[src/rtl/id_ex_stage.sv]
// RV32I decode-to-execute stage: decodes ALU ops and operands into a valid/ready register.
// Define ID_EX_SKID_EN to build a two-entry main/skid buffer with a registered in_ready.
module id_ex_stage (
  input  logic        clk,
  input  logic        rst_n,
  input  logic        flush,
  input  logic        in_valid,
  output logic        in_ready,
  input  logic [31:0] in_instr,
  input  logic [31:0] in_pc,
  input  logic [31:0] in_rs1_data,
  input  logic [31:0] in_rs2_data,
  output logic        out_valid,
  input  logic        out_ready,
  output logic [31:0] alu_a,
  output logic [31:0] alu_b,
  output logic [3:0]  alu_op,
  output logic [4:0]  rd,
  output logic        reg_write,
  output logic        illegal
);

  localparam logic [3:0] OP_ADD  = 4'd0;
  localparam logic [3:0] OP_SUB  = 4'd1;
  localparam logic [3:0] OP_XOR  = 4'd2;
  localparam logic [3:0] OP_OR   = 4'd3;
  localparam logic [3:0] OP_AND  = 4'd4;
  localparam logic [3:0] OP_SLL  = 4'd5;
  localparam logic [3:0] OP_SRL  = 4'd6;
  localparam logic [3:0] OP_SRA  = 4'd7;
  localparam logic [3:0] OP_SLT  = 4'd8;
  localparam logic [3:0] OP_SLTU = 4'd9;

  localparam logic [6:0] OPC_REG   = 7'b0110011;
  localparam logic [6:0] OPC_IMM   = 7'b0010011;
  localparam logic [6:0] OPC_LUI   = 7'b0110111;
  localparam logic [6:0] OPC_AUIPC = 7'b0010111;
  localparam logic [6:0] F7_ZERO   = 7'b0000000;
  localparam logic [6:0] F7_ALT    = 7'b0100000;

  typedef struct packed {
    logic [31:0] a;
    logic [31:0] b;
    logic [3:0]  op;
    logic [4:0]  rd;
    logic        reg_write;
    logic        illegal;
  } entry_t;

  function automatic logic [3:0] base_op(input logic [2:0] f3);
    case (f3)
      3'b000:  base_op = OP_ADD;
      3'b001:  base_op = OP_SLL;
      3'b010:  base_op = OP_SLT;
      3'b011:  base_op = OP_SLTU;
      3'b100:  base_op = OP_XOR;
      3'b101:  base_op = OP_SRL;
      3'b110:  base_op = OP_OR;
      3'b111:  base_op = OP_AND;
      default: base_op = OP_ADD;
    endcase
  endfunction

  function automatic entry_t decode(input logic [31:0] instr, input logic [31:0] pc,
                                    input logic [31:0] rs1, input logic [31:0] rs2);
    entry_t      e;
    logic        legal;
    logic [2:0]  f3;
    logic [6:0]  f7;
    logic [31:0] a;
    logic [31:0] b;
    logic [3:0]  op;
    f3    = instr[14:12];
    f7    = instr[31:25];
    legal = 1'b1;
    a     = 32'd0;
    b     = 32'd0;
    op    = OP_ADD;
    case (instr[6:0])
      OPC_REG: begin
        a = rs1;
        b = rs2;
        if (f7 == F7_ZERO) begin
          op = base_op(f3);
        end else if ((f7 == F7_ALT) && (f3 == 3'b000)) begin
          op = OP_SUB;
        end else if ((f7 == F7_ALT) && (f3 == 3'b101)) begin
          op = OP_SRA;
        end else begin
          legal = 1'b0;
        end
      end
      OPC_IMM: begin
        a = rs1;
        b = {{20{instr[31]}}, instr[31:20]};
        case (f3)
          3'b001: begin
            if (f7 == F7_ZERO) begin
              op = OP_SLL;
            end else begin
              legal = 1'b0;
            end
          end
          3'b101: begin
            if (f7 == F7_ZERO) begin
              op = OP_SRL;
            end else if (f7 == F7_ALT) begin
              op = OP_SRA;
            end else begin
              legal = 1'b0;
            end
          end
          default: op = base_op(f3);
        endcase
      end
      OPC_LUI: begin
        b = {instr[31:12], 12'd0};
      end
      OPC_AUIPC: begin
        a = pc;
        b = {instr[31:12], 12'd0};
      end
      default: legal = 1'b0;
    endcase
    // Illegal words still travel the pipe, but as an inert ADD of zeros.
    e.a         = legal ? a  : 32'd0;
    e.b         = legal ? b  : 32'd0;
    e.op        = legal ? op : OP_ADD;
    e.rd        = instr[11:7];
    e.reg_write = legal && (instr[11:7] != 5'd0);
    e.illegal   = !legal;
    return e;
  endfunction

  entry_t dec_s;
  entry_t main_r;
  logic   main_valid_r;

  // Decode the presented instruction every cycle.
  always_comb begin
    dec_s = decode(in_instr, in_pc, in_rs1_data, in_rs2_data);
  end

  assign out_valid = main_valid_r;
  assign alu_a     = main_r.a;
  assign alu_b     = main_r.b;
  assign alu_op    = main_r.op;
  assign rd        = main_r.rd;
  assign reg_write = main_r.reg_write;
  assign illegal   = main_r.illegal;

`ifdef ID_EX_SKID_EN
  entry_t skid_r;
  logic   skid_valid_r;
  logic   in_ready_r;
  logic   in_xfer_s;
  logic   out_xfer_s;

  assign in_ready   = in_ready_r;
  assign in_xfer_s  = in_valid && in_ready_r;
  assign out_xfer_s = main_valid_r && out_ready;

  // Main/skid buffer; in_ready_r tracks "skid empty" one edge ahead.
  always_ff @(posedge clk) begin
    if (!rst_n) begin
      main_r       <= '0;
      skid_r       <= '0;
      main_valid_r <= 1'b0;
      skid_valid_r <= 1'b0;
      in_ready_r   <= 1'b0;
    end else if (flush) begin
      main_r       <= '0;
      skid_r       <= '0;
      main_valid_r <= 1'b0;
      skid_valid_r <= 1'b0;
      in_ready_r   <= 1'b1;
    end else if (skid_valid_r) begin
      if (out_xfer_s) begin
        main_r       <= skid_r;
        skid_valid_r <= 1'b0;
        in_ready_r   <= 1'b1;
      end else begin
        in_ready_r   <= 1'b0;
      end
    end else if (main_valid_r && !out_ready) begin
      if (in_xfer_s) begin
        skid_r       <= dec_s;
        skid_valid_r <= 1'b1;
        in_ready_r   <= 1'b0;
      end else begin
        in_ready_r   <= 1'b1;
      end
    end else begin
      if (in_xfer_s) begin
        main_r       <= dec_s;
        main_valid_r <= 1'b1;
      end else begin
        main_valid_r <= 1'b0;
      end
      in_ready_r <= 1'b1;
    end
  end
`else
  assign in_ready = !main_valid_r || out_ready;

  // Single pipeline register: load on accept, empty on drain.
  always_ff @(posedge clk) begin
    if (!rst_n) begin
      main_r       <= '0;
      main_valid_r <= 1'b0;
    end else if (flush) begin
      main_r       <= '0;
      main_valid_r <= 1'b0;
    end else if (in_valid && in_ready) begin
      main_r       <= dec_s;
      main_valid_r <= 1'b1;
    end else if (out_ready) begin
      main_valid_r <= 1'b0;
    end else begin
      main_valid_r <= main_valid_r;
    end
  end
`endif

endmodule
[config.mk]
export PLATFORM = ihp-sg13g2
export DESIGN_NAME = id_ex_stage
export DESIGN_NICKNAME = d
export VERILOG_FILES = /design/src/rtl/id_ex_stage.sv
export SDC_FILE = /design/constraint.sdc
export NUM_CORES = 1
export LEC_CHECK = 0
export ABC_AREA = 1
export ABC_CLOCK_PERIOD_IN_PS = 1000
export BUFFER_PORTS_ARGS = -buffer_cell sg13g2_buf_4
export CORE_MARGIN = 30
export CORE_UTILIZATION = 45
export CTS_CLUSTER_DIAMETER = 200
export DETAILED_ROUTE_END_ITERATION = 16
export PLACE_DENSITY = 0.86
export REMOVE_ABC_BUFFERS = 1
export SLEW_MARGIN = 0
export SYNTH_ARGS = -nofsm -noshare
export SYNTH_HDL_FRONTEND = slang
export SYNTH_SLANG_ARGS = --single-unit
[constraint.sdc]
create_clock -name clk -period 1 [get_ports clk]
set_input_delay 0.1 -clock clk [delete_from_list [all_inputs] [get_ports clk]]
set_output_delay 0.1 -clock clk [all_outputs]
set_load 0.01 [all_outputs]
# Word level (Yosys, flattened, before mapping)
# Memory sizes are Yosys's and may differ from the RTL's.
# Index checks and enable logic that the tools add are counted.
# word_totals
inputBits	133
out_inout_bits	77
regBits	76
n_memories	2
mem_bits_ro	64
elab_cells	54
# mem_list
name	words	width	read_ports	rd_ports_with_merged_regs	write_ports	line	text
(no name shown)	8	4	1	0	0	51	case (f3)
(no name shown)	8	4	1	0	0	51	
# classes
bitwise	1
mux	23
reduce_logical	14
n_eq_ne	7
# ops
cell	count
$pmux W32 S3	1
$mux W32	2
$pmux W32 S2	1
$eq A7 B6 Y1 const B	3
$pmux W4 S2	2
$mux W3	5
$eq A7 B5 Y1 const B	2
$mux W1	8
$mux W4	2
$logic_not A7 Y1	1
$reduce_or A2 Y1	3
$reduce_bool A5 Y1	1
$logic_and A1 B1 Y1	4
$eq A3 B1 Y1 const B	1
$eq A3 B3 Y1 const B	1
$logic_not A3 Y1	1
$pmux W1 S3	1
$logic_not A1 Y1	2
$pmux W1 S2	1
$reduce_bool A2 Y1	1
$logic_or A1 B1 Y1	1
$not A1 Y1	1

# Logic depth before layout (Yosys ltp)
# Gate-level depths: netlist of run 1.
# logic_depth
depth_word	7
depth_mapped	12
mapped_depth_nobuf	10

# Worst setup path before layout of run 1
# Ideal clock, no wire load.
# synth_path
path_type	reg2reg
from	register main_valid_r, in the netlist out_valid
to	register main_r (netlist bit reg_write)
t_arrival_ns	0.931
stages_incl_launch_ff	9
t_required_ns	0.874
setup_slack_ns	-0.058
setup_ns	0.126
path_buffers	3
period_less_slack_ns	1.058
cell_sequence	dfrbpq_1 -> nand2b_1 -> nand2_1 -> buf_4 -> inv_2 -> buf_2 -> buf_1 -> o21ai_1 -> nor3_2
# synth_via
elab_chain_cells	3
# synth_lines
element	line	text
start: declaration	137	logic main_valid_r;
start signal: assignment	220	main_valid_r <= main_valid_r;
$logic_not A1 Y1	204	assign in_ready = !main_valid_r || out_ready;
$logic_or A1 B1 Y1	204	
named net in_ready	8	output logic in_ready,
$logic_and A1 B1 Y1	214	end else if (in_valid && in_ready) begin
end signal: assignment	215	main_r <= dec_s;
end: declaration	136	entry_t main_r;
# The timed path passes the listed nets, and every way through them passes these cells.
# A chain may end at the register's enable or synchronous reset.

# Final worst setup path of run 1
# layout_path
from	register main_valid_r, in the netlist out_valid
to	register main_r (netlist bit alu_a[0])
# layout_via
elab_chain_cells	3
# layout_lines
element	line
$logic_not A1 Y1	204
$logic_or A1 B1 Y1	204
$logic_and A1 B1 Y1	214
# No other way between the ends.

==> results of run 1 <==
## metal layers
metal / wire [µm] / up-vias / part of all wire, % / track usage, %
Metal1: - / 2658 / - / -
Metal2: 15600 / 2478 / 53 / 24.6
Metal3: 12400 / 188 / 43 / 15.2
Metal4: 1160 / 4 / 4.0 / 0.333
Metal5: 10 / - / 0.034 / 0
## cell families after synthesis
group,count (synthesis),synth area share (%)
AOI/OAI and AO/OA,129,14.4
buffers and inverters,64,7.12
and+or+nand+nor,296,32.6
other,1,0.0892
DFF,76,45.8
## synthesized netlist by cell type, drive strengths merged
cell type / n / area share [%]
a21oi: 53 / 5.9
and2: 1 / 0.11
buf: 49 / 6.1
dfrbpq: 76 / 46
inv: 15 / 1.0
nand2: 59 / 5.3
nand2b: 22 / 2.5
nand3: 25 / 2.8
nand4: 1 / 0.13
nor2: 38 / 3.8
nor2b: 80 / 9.2
nor3: 69 / 8.7
nor4: 1 / 0.13
o21ai: 76 / 8.5
tiehi: 1 / 0.089
## power by group
group / internal, mW / switching, mW / total, mW
combinational: 0.740 / 0.499 / 1.24
sequential: 4.20 / 0.0303 / 4.23
clock: 1.22 / 0.888 / 2.11
## layout make-up
cell class,count,share of cell area (%)
Timing Repair Buffer,348,35.9
Multi-Input combinational cell,425,30.1
Sequential cell,76,26.5
Tie cell,76,3.93
Clock buffer,17,2.79
Inverter,15,0.594
Clock inverter,4,0.155
## stage by stage
stage | power [mW] | hold slack, ns | setup WS [ns] | util [%]
after floorplan | 4.65 | 0.211 | -1.62 | -
after global placement | 5.25 | 0.281 | -0.201 | 71.2
after detailed placement | 5.28 | 0.284 | -0.243 | 71.2
after CTS | 7.51 | 0.0123 | -0.102 | 77.7
after global routing | 7.79 | 0.0175 | -0.146 | 79.3
final | 7.57 | 0.0280 | -0.0631 | 79.3
## layout by cell type, fill, tap and decap left out, types with 19 or more instances in the layout
cell type  count
dfrbpq_1      76
nand2b_1      22
nor3_2        54
nand2_1       56
o21ai_1       76
buf_8         47
nor2_2        19
nor2_1        19
nand3_1       25
tiehi         76
nor2b_1       74
a21oi_1       46
buf_4        225
buf_1         61
## critical path, stage by stage (launching register included)
cell,delay (ns)
dfrbpq_1,0.18
nand2b_1,0.06
nand2_2,0.08
buf_8,0.10
nor2_2,0.05
nand2_2,0.05
nor2_2,0.12
buf_2,0.12
buf_8,0.08
buf_16,0.08
nor3_2,0.03
## repair_timing
item / 4_1_cts / 5_1_grt
endpoints found under the hold margin: 5 / 1
gates resized for setup: 83 / 35
hold buffers: 5 / 1
setup buffers: 3 / 4
pin swaps: 10 / 13
endpoints found under the setup margin: 73 / 72
## flip-flops by register name (all words and copies together) (netlist names)
| name | count |
|---|---|
| alu_a | 32 |
| rd | 5 |
| out_valid | 1 |
| alu_op | 4 |
| alu_b | 32 |
| illegal | 1 |
| reg_write | 1 |
## path summary, 6_finish.rpt
kind                start        to  slack (ns)  cells after the start
max             out_valid  alu_a[0]       -0.06                     10
min          in_instr[22]  alu_b[2]        0.03                      4
max reg2reg     out_valid  alu_a[0]       -0.06                     10
min reg2reg         rd[1]     rd[1]        0.29                      2
==> impl_metrics.py, run 1 <==
metrics = {
    "cells_and_area": {
        "final.fill_count": 682,
        "area_growth_pct": 72.7,
        "finalNonFillerCells": 961,
        "layout.nets": 1092,
        "design_area_um2": 14000,
        "seq_area_um2": 3720,
        "multi_input_area_um2": 4230,
        "drive_above_1_share_pct": 40.5,
        "n_antenna_cell": 0,
    },
    "clock_tree": {
        "cts_tree": "done",
        "cts.sinks": 76,
        "clk_pin_slew_worst_paths_ns": 0.03,
        "h-tree-depth": 4,
        "worstSkewPairLatency_ns": 0.33,
        "cts_buffers": 17,
        "root_buffer": "buf_4",
        "clockBufferDepth": 2,
    },
    "sta": {
        "final-max-slew-violation-count": 0,
        "fin_skew_ns": 0.00479,
        "tightest_slew_ns": 0.192,
        "tns_ns": -1.48,
        "finalHoldViolCount": 0,
        "slew_headroom_pct": 92.3,
        "setup_violations": 52,
        "drv_fanout": 1,
        "period_share_pct": 106,
        "finalCriticalPeriod_ns": 1.06,
        "rsz0062_at_grt": "true",
        "max_freq_mhz": 941,
        "setup_ws_ns": -0.0631,
    },
    "global_route": {
        "grt_overflow": 0,
        "grt_pass1_vias": 5496,
        "grt.total_usage_pct": 9.79,
        "grt_max_degree": 17,
        "antenna_found_initial": 0,
        "grt_pass1_wl_um": 41700,
    },
    "power_and_ir_drop": {
        "irDropWorstVdd_uv": 14600,
        "powerDensity_nw_per_um2": 539,
        "p_leak_nw": 383,
    },
    "critical_path": {
        "crit_fanout": 8,
        "end_kind": "register",
        "critPathLaunchType": "register",
        "critical_path_class": "reg2reg",
        "required_ns": 1.21,
        "cp.arrival_ns": 1.28,
    },
    "flow_run": {
        "maxCapViolCount": 0,
    },
    "detailed_routing": {
        "vias_per_cell": 5.54,
        "drc": 0,
        "first_iter_violations": 347,
        "drt-total-wl_um": 29200,
        "wl_per_cell_um": 30.4,
        "drt_first_pass_iters": 5,
        "vias": 5328,
        "drtAntennaViolNets": 0,
    },
    "yosys": {
        "synth_area_um2": 8130,
        "post_synth_inst_count": 566,
        "ys_ff_latch": 76,
        "yosysUniqueCellTypes": 23,
        "ys_seq_area_share_pct": 45.8,
        "synth_area_per_cell_um2": 14.4,
        "ys_warn_count": 1,
    },
    "run_status": {
        "violations": "fanout limit, setup timing",
        "status": "finished with violations",
    },
    "place": {
        "io_buffers": 209,
        "place_inst": 927,
        "dp_hpwl_um": 22700,
        "place_area_um2": 12600,
        "gp_congestion": 0.612,
    },
    "floorplan": {
        "nWellTaps": 0,
        "ioPinCount": 210,
        "die_area_um2": 37800,
        "start_util_pct": 45.9,
        "die_h_um": 194,
        "die_w_um": 194,
        "core-area_um2": 17700,
        "rows": 35,
    },
    "hold_path": {
        "hp-class": "in2reg",
    },
}
Note: power is estimated with default switching activity, not from simulation.
==> run 2, diff against run 1 <==
- BUFFER_PORTS_ARGS: -buffer_cell sg13g2_buf_4 -> not set
- DONT_BUFFER_PORTS: not set -> 1
- PLACE_DENSITY: 0.86 -> 0.72
==> run 2 against run 1 <==
- the flow still finishes with violations (fanout limit, setup timing)
- total power is 4.4% lower
- non-clock buffer count is 140 lower
- clock power is 4% lower
- critical endpoint is now alu_b[15]
- largest power group unchanged
==> impl_metrics.py, run 2 (synthesis results as in run 1) <==
metrics = {
    "run_status": {
        "status": "finished with violations",
        "violations": "fanout limit, setup timing",
    },
    "cells_and_area": {
        "drive_above_1_share_pct": 18.5,
        "area_growth_pct": 46.7,
        "layout_commonest_cell": "dlygate4sd3_1",
        "design_area_um2": 11900,
        "final_core_util_pct": 67.4,
        "n_antenna_cell": 0,
        "finalNonFillerCells": 821,
        "final_cell_mix": "dlygate4sd3_1, o21ai_1, tiehi, dfrbpq_1, nor2b_1",
        "layout.nets": 952,
    },
    "place": {
        "dp_slack_ns": -0.171,
        "gp_congestion": 0.612,
        "place_inst": 715,
        "io_buffers": 0,
        "place_area_um2": 9670,
        "dp_hpwl_um": 19900,
    },
    "critical_path": {
        "critPathLaunchType": "register",
        "reg2reg_slack_ns": -0.003,
        "path_common_cell": "buf_8",
        "crit_chain": "nand2b_1, nand2_2, buf_8, buf_8, buf_8, a21oi_1, nand3_1, nand2b_1, nor2_2",
        "crit_fanout": 8,
        "critical_path_class": "reg2reg",
        "r2r-start": "out_valid",
        "required_ns": 1.22,
        "slowest_stage": "dfrbpq_2",
        "worstReg2RegEnd": "alu_b[15]",
        "cp.arrival_ns": 1.22,
        "critPathMaxStageDelay_ns": 0.18,
        "end_kind": "register",
        "reg2regPathDepth": 9,
    },
    "detailed_routing": {
        "vias": 4746,
        "first_iter_violations": 360,
        "vias_per_cell": 5.78,
        "wl_per_cell_um": 32.5,
        "drc": 0,
        "drt_first_pass_iters": 4,
        "drtAntennaViolNets": 0,
        "drt-total-wl_um": 26700,
    },
    "clock_tree": {
        "cts_buffers": 17,
        "worstSkewPairLatency_ns": 0.33,
        "root_buffer": "buf_4",
        "cts_tree": "done",
        "h-tree-depth": 4,
        "clockBufferDepth": 2,
        "clk_pin_slew_worst_paths_ns": 0.03,
        "cts.sinks": 76,
    },
    "hold_path": {
        "whs_path_depth": 3,
        "min_from": "in_rs1_data[14]",
        "holdPathEnd": "alu_a[14]",
        "hp-class": "in2reg",
    },
    "global_route": {
        "grt_overflow": 0,
        "grt.total_usage_pct": 8.68,
        "grt_pass1_vias": 4693,
        "grt_max_degree": 17,
        "antenna_found_initial": 0,
        "grt_pass1_wl_um": 36300,
    },
    "sta": {
        "finalHoldViolCount": 0,
        "hold_slack_ns": 0.0103,
        "finalCriticalPeriod_ns": 1.00,
        "fin_skew_ns": 0.00460,
        "tightest_slew_ns": 0.189,
        "max_freq_mhz": 997,
        "setup_violations": 1,
        "tns_ns": -0.00264,
        "setup_ws_ns": -0.00264,
        "rsz0062_at_grt": "true",
        "drv_fanout": 1,
        "slew_headroom_pct": 92.5,
        "final-max-slew-violation-count": 0,
        "period_share_pct": 100,
    },
    "power_and_ir_drop": {
        "p_sw_mw": 1.27,
        "combPwrFrac_pct": 13.0,
        "powerDensity_nw_per_um2": 606,
        "power.total_mw": 7.24,
        "power.share.sequential_pct": 58.9,
        "p_int_mw": 5.97,
        "switching_share_pct": 17.5,
        "p_leak_nw": 470,
        "clockPowerShare_pct": 28.1,
        "irDropWorstVdd_uv": 8170,
    },
    "floorplan": {
        "start_util_pct": 45.9,
        "rows": 35,
        "die_h_um": 194,
        "die_w_um": 194,
        "core-area_um2": 17700,
        "die_area_um2": 37800,
        "nWellTaps": 0,
        "ioPinCount": 210,
    },
    "flow_run": {
        "maxCapViolCount": 0,
    },
}
run 2: layer usage:
layer   wire length (µm)  vias to the layer above  share of wire, %  GRT usage (%)
Metal1                 -                     2395                 -              -
Metal2             13500                     2204                51           20.1
Metal4               837                        0               3.1          0.161
Metal5                 0                        -                 0              0
Metal3             12400                      147                46           15.0
run 2: power groups by stage:
stage	clock network, mW	registers [mW]	logic, mW
global route	2.20	4.26	1.01
detailed placement	0	4.31	0.601
global placement	0	4.30	0.589
CTS	2.08	4.26	0.788
floorplan	0	4.28	0.376
finish	2.03	4.26	0.942
run 2: worst max-delay path, delay by kind of cell, from the launching register on:
kind | cells | cell delay, ns
simple gates | 5 | 0.34
flops | 1 | 0.18
compound gates | 1 | 0.08
buf+inv | 3 | 0.27
run 2: worst max path at each step:
| stage | start | endpoint | slack [ns] | depth (start not counted) |
|---|---|---|---|---|
| global placement | out_valid | alu_a[10] | -0.12 | 8 |
| finish | out_valid | alu_b[15] | -0.003 | 9 |
| global route | out_valid | alu_b[15] | -0.10 | 9 |
| CTS | out_valid | illegal | -0.03 | 10 |
| floorplan | out_valid | alu_b[0] | -1.62 | 6 |
| detailed placement | in_instr[0] | alu_b[9] | -0.17 | 10 |
run 2: layout make-up:
class	count	area [µm²]
clock buffers	17	392
repair buffers	208	3160
multi-input cells	425	3990
fillers	807	5780
tie cells	76	552
inverters	15	94.3
clock inverters	4	21.8
flip-flops and latches	76	3720
run 2: repair_timing:
item	4_1_cts	5_1_grt
setup endpoints to repair	73	73
endpoints found under the hold margin	46	19
hold buffers	58	22
setup buffers	5	1
gates resized for setup	24	47
pin swaps	4	18
cloned	0	0
